$ cat src/rtl/c432_ipff.sv
// 27-request, 9-channel priority interrupt controller (c432 function) with registered inputs.
// Define C432_OUTREG_EN to also register the seven outputs (latency 2 clk instead of 1).
module c432_ipff (
  input  logic clk,
  input  logic reset_n,
  input  logic PCN1,
  input  logic PCN4,
  input  logic PCN8,
  input  logic PCN11,
  input  logic PCN14,
  input  logic PCN17,
  input  logic PCN21,
  input  logic PCN24,
  input  logic PCN27,
  input  logic PCN30,
  input  logic PCN34,
  input  logic PCN37,
  input  logic PCN40,
  input  logic PCN43,
  input  logic PCN47,
  input  logic PCN50,
  input  logic PCN53,
  input  logic PCN56,
  input  logic PCN60,
  input  logic PCN63,
  input  logic PCN66,
  input  logic PCN69,
  input  logic PCN73,
  input  logic PCN76,
  input  logic PCN79,
  input  logic PCN82,
  input  logic PCN86,
  input  logic PCN89,
  input  logic PCN92,
  input  logic PCN95,
  input  logic PCN99,
  input  logic PCN102,
  input  logic PCN105,
  input  logic PCN108,
  input  logic PCN112,
  input  logic PCN115,
  output logic Qout_PCN_223,
  output logic Qout_PCN_329,
  output logic Qout_PCN_370,
  output logic Qout_PCN_421,
  output logic Qout_PCN_430,
  output logic Qout_PCN_431,
  output logic Qout_PCN_432
);

  logic [35:0] raw_in;
  logic [35:0] in_reg;
  logic [8:0]  en;
  logic [8:0]  req_a;
  logic [8:0]  req_b;
  logic [8:0]  req_c;
  logic        pa;
  logic        pb;
  logic        pc;
  logic [8:0]  win;
  logic [3:0]  chan;

  // Bit 4*i+k holds E/A/B/C (k=0..3) of channel i.
  assign raw_in = {PCN115, PCN112, PCN108, PCN105, PCN102, PCN99,  PCN95,  PCN92,  PCN89,
                   PCN86,  PCN82,  PCN79,  PCN76,  PCN73,  PCN69,  PCN66,  PCN63,  PCN60,
                   PCN56,  PCN53,  PCN50,  PCN47,  PCN43,  PCN40,  PCN37,  PCN34,  PCN30,
                   PCN27,  PCN24,  PCN21,  PCN17,  PCN14,  PCN11,  PCN8,   PCN4,   PCN1};

  always_ff @(posedge clk or negedge reset_n) begin
    if (!reset_n) begin
      in_reg <= '0;
    end else begin
      in_reg <= raw_in;
    end
  end

  generate
    for (genvar gi = 0; gi < 9; gi++) begin : g_chan
      assign en[gi]    = in_reg[4*gi];
      assign req_a[gi] = in_reg[4*gi+1] & en[gi];
      assign req_b[gi] = in_reg[4*gi+2] & en[gi];
      assign req_c[gi] = in_reg[4*gi+3] & en[gi];
    end
  endgenerate

  always_comb begin
    pa  = |req_a;
    pb  = ~pa & (|req_b);
    pc  = ~pa & ~pb & (|req_c);
    win = pa ? req_a : (pb ? req_b : req_c);
    // Scan downward so the lowest set index is the last one written.
    chan = 4'hF;
    for (int i = 8; i >= 0; i--) begin
      if (win[i]) chan = 4'(i);
    end
  end

`ifdef C432_OUTREG_EN
  always_ff @(posedge clk or negedge reset_n) begin
    if (!reset_n) begin
      Qout_PCN_223 <= 1'b0;
      Qout_PCN_329 <= 1'b0;
      Qout_PCN_370 <= 1'b0;
      {Qout_PCN_421, Qout_PCN_430, Qout_PCN_431, Qout_PCN_432} <= 4'hF;
    end else begin
      Qout_PCN_223 <= pa;
      Qout_PCN_329 <= pb;
      Qout_PCN_370 <= pc;
      {Qout_PCN_421, Qout_PCN_430, Qout_PCN_431, Qout_PCN_432} <= chan;
    end
  end
`else
  assign Qout_PCN_223 = pa;
  assign Qout_PCN_329 = pb;
  assign Qout_PCN_370 = pc;
  assign {Qout_PCN_421, Qout_PCN_430, Qout_PCN_431, Qout_PCN_432} = chan;
`endif

endmodule

$ cat config.mk
export PLATFORM = asap7
export DESIGN_NAME = c432_ipff
export DESIGN_NICKNAME = d
export VERILOG_FILES = /design/src/rtl/c432_ipff.sv
export SDC_FILE = /design/constraint.sdc
export NUM_CORES = 1
export LEC_CHECK = 0
export BUFFER_PORTS_ARGS = -buffer_cell BUFx2_ASAP7_75t_R
export CORE_MARGIN = 1
export CORE_UTILIZATION = 53
export CORNER = TC
export CTS_BUF_LIST = BUFx16f_ASAP7_75t_R
export CTS_CLUSTER_SIZE = 12
export DETAILED_ROUTE_END_ITERATION = 12
export PLACE_DENSITY = 0.8
export SLEW_MARGIN = 0
export SYNTH_ARGS = -nofsm -noshare
export SYNTH_HDL_FRONTEND = slang
export SYNTH_SLANG_ARGS = --single-unit
$ cat constraint.sdc
# times in ps, capacitances in fF
create_clock -name clk -period 971 [get_ports clk]
set_input_delay 145.65 -clock clk [delete_from_list [all_inputs] [get_ports clk]]
set_output_delay 145.65 -clock clk [all_outputs]
set_load 10 [all_outputs]
==> run metrics, run 1 <==
outcome=finished, final reports clean; gr ovfl total=0; CP Depth=8; Syn Inst Count=approximately 120; wire length on M4=~41 um; Detail Placement HPWL=around 350 um; worst slew pin tran=approximately 150 ps; Pre-antenna DRT Iters=3; final wirelength=437 um; distinct cell type count of the synthesized netlist=26; Avg WL per Cell=around 1.7 um; Critical Path RT=825 ps; initial drt markers=39; Worst VDD drop=around 1300 uV; share of flip-flops with an asynchronous set or reset=100%; CP Cell Sequence=OAI22x1 -> OR5x1 -> AND2x2 -> OR4x1 -> OA211x2 -> OA21x2 -> OA211x2 -> BUFx2; Period Utilization, post-route=roughly 60%; largest net degree at the start of global routing=37; M2 WL=around 150 um; Slowest-stage cell, CP=DFFASRHQNx1; Min-Delay Path Class=input pin to register; max-slew violations=0; Syn Area/Cell=between 0.15 and 0.2 um^2; Synth Warn #=1; CP top delay family=simple AND/OR/NAND/NOR gates; final instance area=approximately 31 um^2; total core area=42.7 um^2; ant diodes=0; All-Layer GR Usage=around 7.6%; vias in the first global route=1554; RSZ-0062 raised after global routing=no; Cell Pwr Density=about 3600 nW/um^2; placed cell area=29.4 um^2; Worst Setup End Kind=output pin; Layout Nets=between 200 and 250; Seq. cell area=13.6 um^2; Fin. Hold Viols=0; I/O pins=45; top_reg_cell synth=DFFASRHQNx1; Worst setup endpoint=Qout_PCN_431; Tmin final=between 500 and 600 ps; Num Clock Sinks=36; setup_tns=0 ps; Setup Buffers After CTS=0; total die area=between 70 and 80 um^2; RePlAce Congestion=0.518; max cap viols=0; # DRC=0; top cell type's share of synthesized area=between 50% and 60%; Fillers=210; WS Path Type=register to output pin; Resized Gates After CTS=0; CTS buffer count=5; flop and latch count out of synthesis=36; area delta synth->final=33.0%; Syn Std Cell Area=roughly 24 um^2; Critical Path Source Type=register; footprint of the multi-input gates=roughly 9.5 um^2; Seq/Total Area, Yosys=between 50% and 60%; biggest area consumer among synthesized cells=DFFASRHQNx1; row count=24; cts hold-fix bufs=0; Worst slew margin=a little over half; Die Span X=8.66 um; most frequent CP cell=OA211x2; DRT antenna net count=0; Die Y-Extent=around 8.7 um; WP buf/inv=1; Setup violations, final=0; Crit path largest cell delay=between 80 and 90 ps; Synth area leaders=DFFASRHQNx1, OA22x2, AND2x2; Vias/cell=just over 6; CTS tree=done; share of cells above drive strength 1=a little over two fifths; clock buffer depth=2; Max H-tree Level=2; first-pass GRT wire length=between 700 and 800 um; Initial Util=between 50% and 60%; fmax=around 1.7 GHz; M3 routed WL=roughly 220 um; # port buffers=44; vias=1559; CP max FO=9; LEAKAGE=between 15 and 20 nW; root buffer cell=BUFx16f; worst path arrival time=about 430 ps; clk slew on worst S/H paths=11 ps; max FFs per register=36; Worst Setup SP=in_reg[20]$_DFF_PN0_
worst min-delay path by stage:
stage,start,to,slack [ps],cells after the start
after CTS,PCN8,in_reg[2]$_DFF_PN0_,108,1
after global routing,PCN63,in_reg[19]$_DFF_PN0_,106,1
after detailed placement,PCN69,in_reg[21]$_DFF_PN0_,151,1
final,PCN8,in_reg[2]$_DFF_PN0_,107,1
after floorplan,reset_n,in_reg[0]$_DFF_PN0_,124,0
after global placement,PCN24,in_reg[7]$_DFF_PN0_,151,1
per-layer routing:
metal,global-route usage (%),part of all wire (%)
M2,14.9,34
M3,15.2,50
M4,3.65,9.4
M5,3.82,6.4
M6,0,0
M7,0,0
power breakdown:
part | leakage (nW) | switching [mW] | internal, mW
clock network | 2.81 | 0.0192 | 0.0368
logic | 10.3 | 0.00867 | 0.00708
registers | 6.49 | 0.00253 | 0.0369
metrics by stage:
step | utilization (%) | instances | power, mW | hold WS [ps] | worst slack [ps]
after floorplan | - | 159 | 0.0508 | 124 | 465
after global placement | 68.9 | 249 | 0.0554 | 151 | 447
after detailed placement | 68.9 | 249 | 0.0557 | 151 | 442
after CTS | 73.2 | 257 | 0.111 | 108 | 394
after global routing | 73.2 | 257 | 0.114 | 106 | 379
final | 73.2 | 257 | 0.111 | 107 | 391
synth_stat cells, types with 2 or more instances:
cell         number
DFFASRHQNx1      36
AND2x2           14
OA22x2           10
OR3x1             8
NAND2x1           7
OAI22x1           7
OR2x2             5
AOI211x1          4
NOR2x1            4
AO21x1            3
OA211x2           3
OA21x2            3
OA31x2            3
OR4x1             3
AND4x1            2
INVx1             2
layout by cell type, fill, tap and decap left out, types with 5 or more instances in the layout:
| cell type | count |
|---|---|
| TIEHIx1 | 36 |
| OR2x2 | 5 |
| DFFASRHQNx1 | 36 |
| BUFx16f | 5 |
| NAND2x1 | 7 |
| OAI22x1 | 7 |
| BUFx2 | 44 |
| OR3x1 | 8 |
| OA22x2 | 10 |
| AND2x2 | 14 |
area by class of cell:
class / instances / share of cell area [%]
multi-input cells: 83 / 30.4
repair buffers: 44 / 10.3
flip-flops and latches: 36 / 43.7
inverters: 2 / 0.280
well taps: 48 / 4.48
clock buffers: 5 / 5.13
clock inverters: 3 / 0.746
tie cells: 36 / 5.04
cell families (layout without fill, tap and decap cells):
group,count (synthesis),count (layout),share of synthesized area (%)
flops,36,36,58.1
simple gates,48,48,19.0
buf+inv,4,54,1.30
other cells,1,36,0.186
compound gates,35,35,21.5
No activity file was read; power rests on OpenSTA's default activity.
==> run 2, diff against run 1 <==
clock period = 570 ps   (was 971 ps; I/O delays follow)
==> run metrics, run 2 (same netlist as run 1, synthesis figures left out) <==
wire length on M4=around 45 um; vias in the first global route=approximately 1600; # DRC=0; share of cells above drive strength 1=between 40% and 50%; Worst Setup End Kind=output pin; max FFs per register=36; largest net degree at the start of global routing=37; total die area=roughly 75 um^2; initial drt markers=22; Critical Path Source Type=register; cts hold-fix bufs=0; # port buffers=between 40 and 50; final instance area=31.3 um^2; vias=about 1600; root buffer cell=BUFx16f; Die Y-Extent=between 8 and 9 um; final core utilization=around three quarters; Min-Delay Path Class=input pin to register; DRT antenna net count=0; RSZ-0062 raised after global routing=no; ant diodes=0; most frequent cells in the layout=BUFx2, DFFASRHQNx1, TIEHIx1; clock buffer depth=2; max cap viols=0; Layout Nets=246; I/O pins=45; Setup violations, final=0; All-Layer GR Usage=between 7 and 8%; M2 WL=between 100 and 150 um; Resized Gates After CTS=0; placed cell area=between 20 and 30 um^2; area delta synth->final=33.0%; Die Span X=about 8.7 um; Min Hold Slack=around 48 ps; Pre-antenna DRT Iters=2; Tmin final=around 520 ps; M3 routed WL=~230 um; CTS tree=done; clk slew on worst S/H paths=between 10 and 15 ps; total core area=around 43 um^2; Worst VDD drop=approximately 1700 uV; worst path arrival time=437 ps; worst slew pin tran=around 150 ps; gr ovfl total=0; Worst slew margin=52.0%; pre-CTS WS=roughly 100 ps; Initial Util=between 50% and 60%; placed cell count=between 200 and 250; WS Path Type=register to output pin; WHS Path Cells=1; Critical Path RT=between 400 and 500 ps; row count=24; LEAKAGE=19.6 nW; setup_tns=0 ps; outcome=finished, final reports clean; Num Clock Sinks=36; RePlAce Congestion=0.518; Vias/cell=between 6 and 7; worst setup margin=about 47 ps; Max H-tree Level=2; CTS buffer count=5; fmax=between 1.5 and 2 GHz; final wirelength=447 um; Fin. Hold Viols=0; Detail Placement HPWL=about 350 um; first-pass GRT wire length=725 um; Non-Filler Instances=between 200 and 300; Avg WL per Cell=around 1.7 um; Cell Pwr Density=roughly 6000 nW/um^2; max-slew violations=0; CP max FO=9; Setup Buffers After CTS=0; Period Utilization, post-route=between 90% and 100%; total power=0.190 mW; commonest non-fill, non-tap cell in the layout=BUFx2
run 2: cell counts in the layout (fill, tap and decap cells not counted):
No cell type changed its count.
run 2: power by group:
part | internal, mW | total (mW) | switching, mW
clock | 0.0628 | 0.0955 | 0.0328
combinational | 0.0121 | 0.0269 | 0.0149
sequential | 0.0629 | 0.0673 | 0.00439
run 2: worst max-delay path, cell delays in order (launching register included):
cell and delay (ps):
DFFASRHQNx1 84, OAI22x1 26, OR5x1 74, AND2x2 33, OR4x1 44, OA211x2 45, OA21x2 20, OA211x2 30
BUFx2 37
run 2: final cells by class:
type	count	area, um^2
Clock buffer	5	1.60
Clock inverter	3	0.233
Fill cell	210	11.4
Inverter	2	0.0875
Multi-Input combinational cell	83	9.51
Sequential cell	36	13.6
Tap cell	48	1.40
Tie cell	36	1.57
Timing Repair Buffer	44	3.21
run 2: metal layers:
metal	vias to the layer above	track usage [%]	share of wire (%)
M4	39	3.97	10
M2	879	14.9	32
M1	589	-	-
M7	-	0	0
M6	0	0	0
M5	0	3.65	6.0
M3	113	15.6	51
run 2: worst paths after layout:
| check | end | slack [ps] | startpoint |
|---|---|---|---|
| min in group asynchronous | in_reg[30]$_DFF_PN0_ | 71 | reset_n |
| max in group asynchronous | in_reg[25]$_DFF_PN0_ | 465 | reset_n |
| worst min-delay path | in_reg[5]$_DFF_PN0_ | 48 | PCN17 |
| worst max-delay path | Qout_PCN_431 | 47 | in_reg[20]$_DFF_PN0_ |
==> run 3, diff against run 2 <==
CORE_ASPECT_RATIO = 1.5   (was not set)
==> run metrics, run 3 (same netlist as run 1, synthesis figures left out) <==
I/O pins=45; worst setup margin=52.8 ps; gr ovfl total=0; Setup violations, final=0; vias in the first global route=1667; LEAKAGE=slightly below 20 nW; Hold Crit Start=PCN50; WHS Path Cells=1; share of cells above drive strength 1=a little over two fifths; Critical Path RT=slightly below 500 ps; clock buffer depth=2; max-slew violations=0; Pre-antenna DRT Iters=2; Fin. Hold Viols=0; largest net degree at the start of global routing=37; Max H-tree Level=2; Min-Delay Path Class=input pin to register; power share of the combinational group=about 14%; fmax=1.93 GHz; CTS buffer count=5; DRT antenna net count=0; row count=29; root buffer cell=BUFx16f; Hold Path End=in_reg[15]$_DFF_PN0_; Worst slew margin=about half; Setup Buffers After CTS=0; Net Sw Power=around 0.05 mW; final wirelength=448 um; CP max FO=9; total power=0.189 mW; Int Power=approximately 0.14 mW; # DRC=0; clk slew on worst S/H paths=11 ps; Period Utilization, post-route=between 90% and 100%; Min Hold Slack=between 40 and 50 ps; switch share=a little over a quarter; total die area=around 76 um^2; ant diodes=0; Num Clock Sinks=36; max cap viols=0; first-pass GRT wire length=roughly 750 um; Layout Nets=~250; worst slew pin tran=between 150 and 200 ps; RSZ-0062 raised after global routing=no; Critical Path Source Type=register; WS Path Type=register to output pin; total core area=42.3 um^2; max FFs per register=36; Cell Pwr Density=5990 nW/um^2; vias=approximately 1600; Tmin final=just over 500 ps; pre-CTS WS=about 100 ps; initial drt markers=29; setup_tns=0 ps; Initial Util=between 50% and 60%; commonest non-fill, non-tap cell in the layout=BUFx2; Die Y-Extent=10.2 um; RePlAce Congestion=approximately 0.49; most frequent cells in the layout=BUFx2, DFFASRHQNx1, TIEHIx1; Die Span X=~7.4 um; Worst VDD drop=a little under 5000 uV; # port buffers=44; Avg WL per Cell=1.68 um; Resized Gates After CTS=0; clock share of power=between 50 and 60%; Detail Placement HPWL=~370 um; area delta synth->final=34.2%; Vias/cell=between 6 and 7; cts hold-fix bufs=0; CTS tree=done; sequential power share=35.6%; worst path arrival time=432 ps; Worst Setup End Kind=output pin; All-Layer GR Usage=under 10%; outcome=finished, final reports clean
-- run 3: cell counts in the layout (fill, tap and decap cells not counted) --
Identical to the previous run, type by type.
-- run 3: worst max-delay path by stage --
stage | to | startpoint | slack [ps]
2_1_floorplan | Qout_PCN_431 | in_reg[20]$_DFF_PN0_ | 124
3_3_place_gp | Qout_PCN_431 | in_reg[20]$_DFF_PN0_ | 106
3_5_place_dp | Qout_PCN_431 | in_reg[20]$_DFF_PN0_ | 100
4_1_cts | Qout_PCN_431 | in_reg[20]$_DFF_PN0_ | 56
5_1_grt | Qout_PCN_431 | in_reg[20]$_DFF_PN0_ | 45
6_report | Qout_PCN_431 | in_reg[20]$_DFF_PN0_ | 53
-- run 3: power groups by stage --
stage,registers (mW),logic (mW),clock network [mW]
after global routing,0.0675,0.0282,0.0981
after detailed placement,0.0681,0.0269,0
final,0.0672,0.0271,0.0948
after floorplan,0.0674,0.0191,0
after CTS,0.0672,0.0270,0.0954
after global placement,0.0680,0.0264,0
-- run 3: per-layer routing --
| layer | GRT usage (%) | vias up | routed length [um] |
|---|---|---|---|
| M1 | - | 589 | - |
| M2 | 13.7 | 879 | 134 |
| M3 | 17.2 | 108 | 247 |
| M4 | 3.41 | 29 | 36 |
| M5 | 3.95 | 0 | 31 |
| M6 | 0 | 0 | 0 |
| M7 | 0 | - | 0 |
-- run 3: per-stage QoR --
step           cell area [um^2]  cells  utilization [%]
6_report                   31.6    267             74.6
5_1_grt                    31.6    267             74.6
4_1_cts                    31.6    267             74.6
3_5_place_dp               29.7    259             70.3
3_3_place_gp               29.7    259             70.3
2_1_floorplan              25.0    159                -
-- run 3: layout make-up --
class,instances,area (um^2)
Sequential cell,36,13.6
Fill cell,215,10.7
Multi-Input combinational cell,83,9.51
Timing Repair Buffer,44,3.21
Tap cell,58,1.69
Clock buffer,5,1.60
Tie cell,36,1.57
Clock inverter,3,0.233
Inverter,2,0.0875
-- run 3: worst max-delay path, cell delays in order, from the launching register on --
cell and delay, ps:
DFFASRHQNx1 84, OAI22x1 24, OR5x1 75, AND2x2 34, OR4x1 42, OA211x2 44
OA21x2 20, OA211x2 30, BUFx2 36
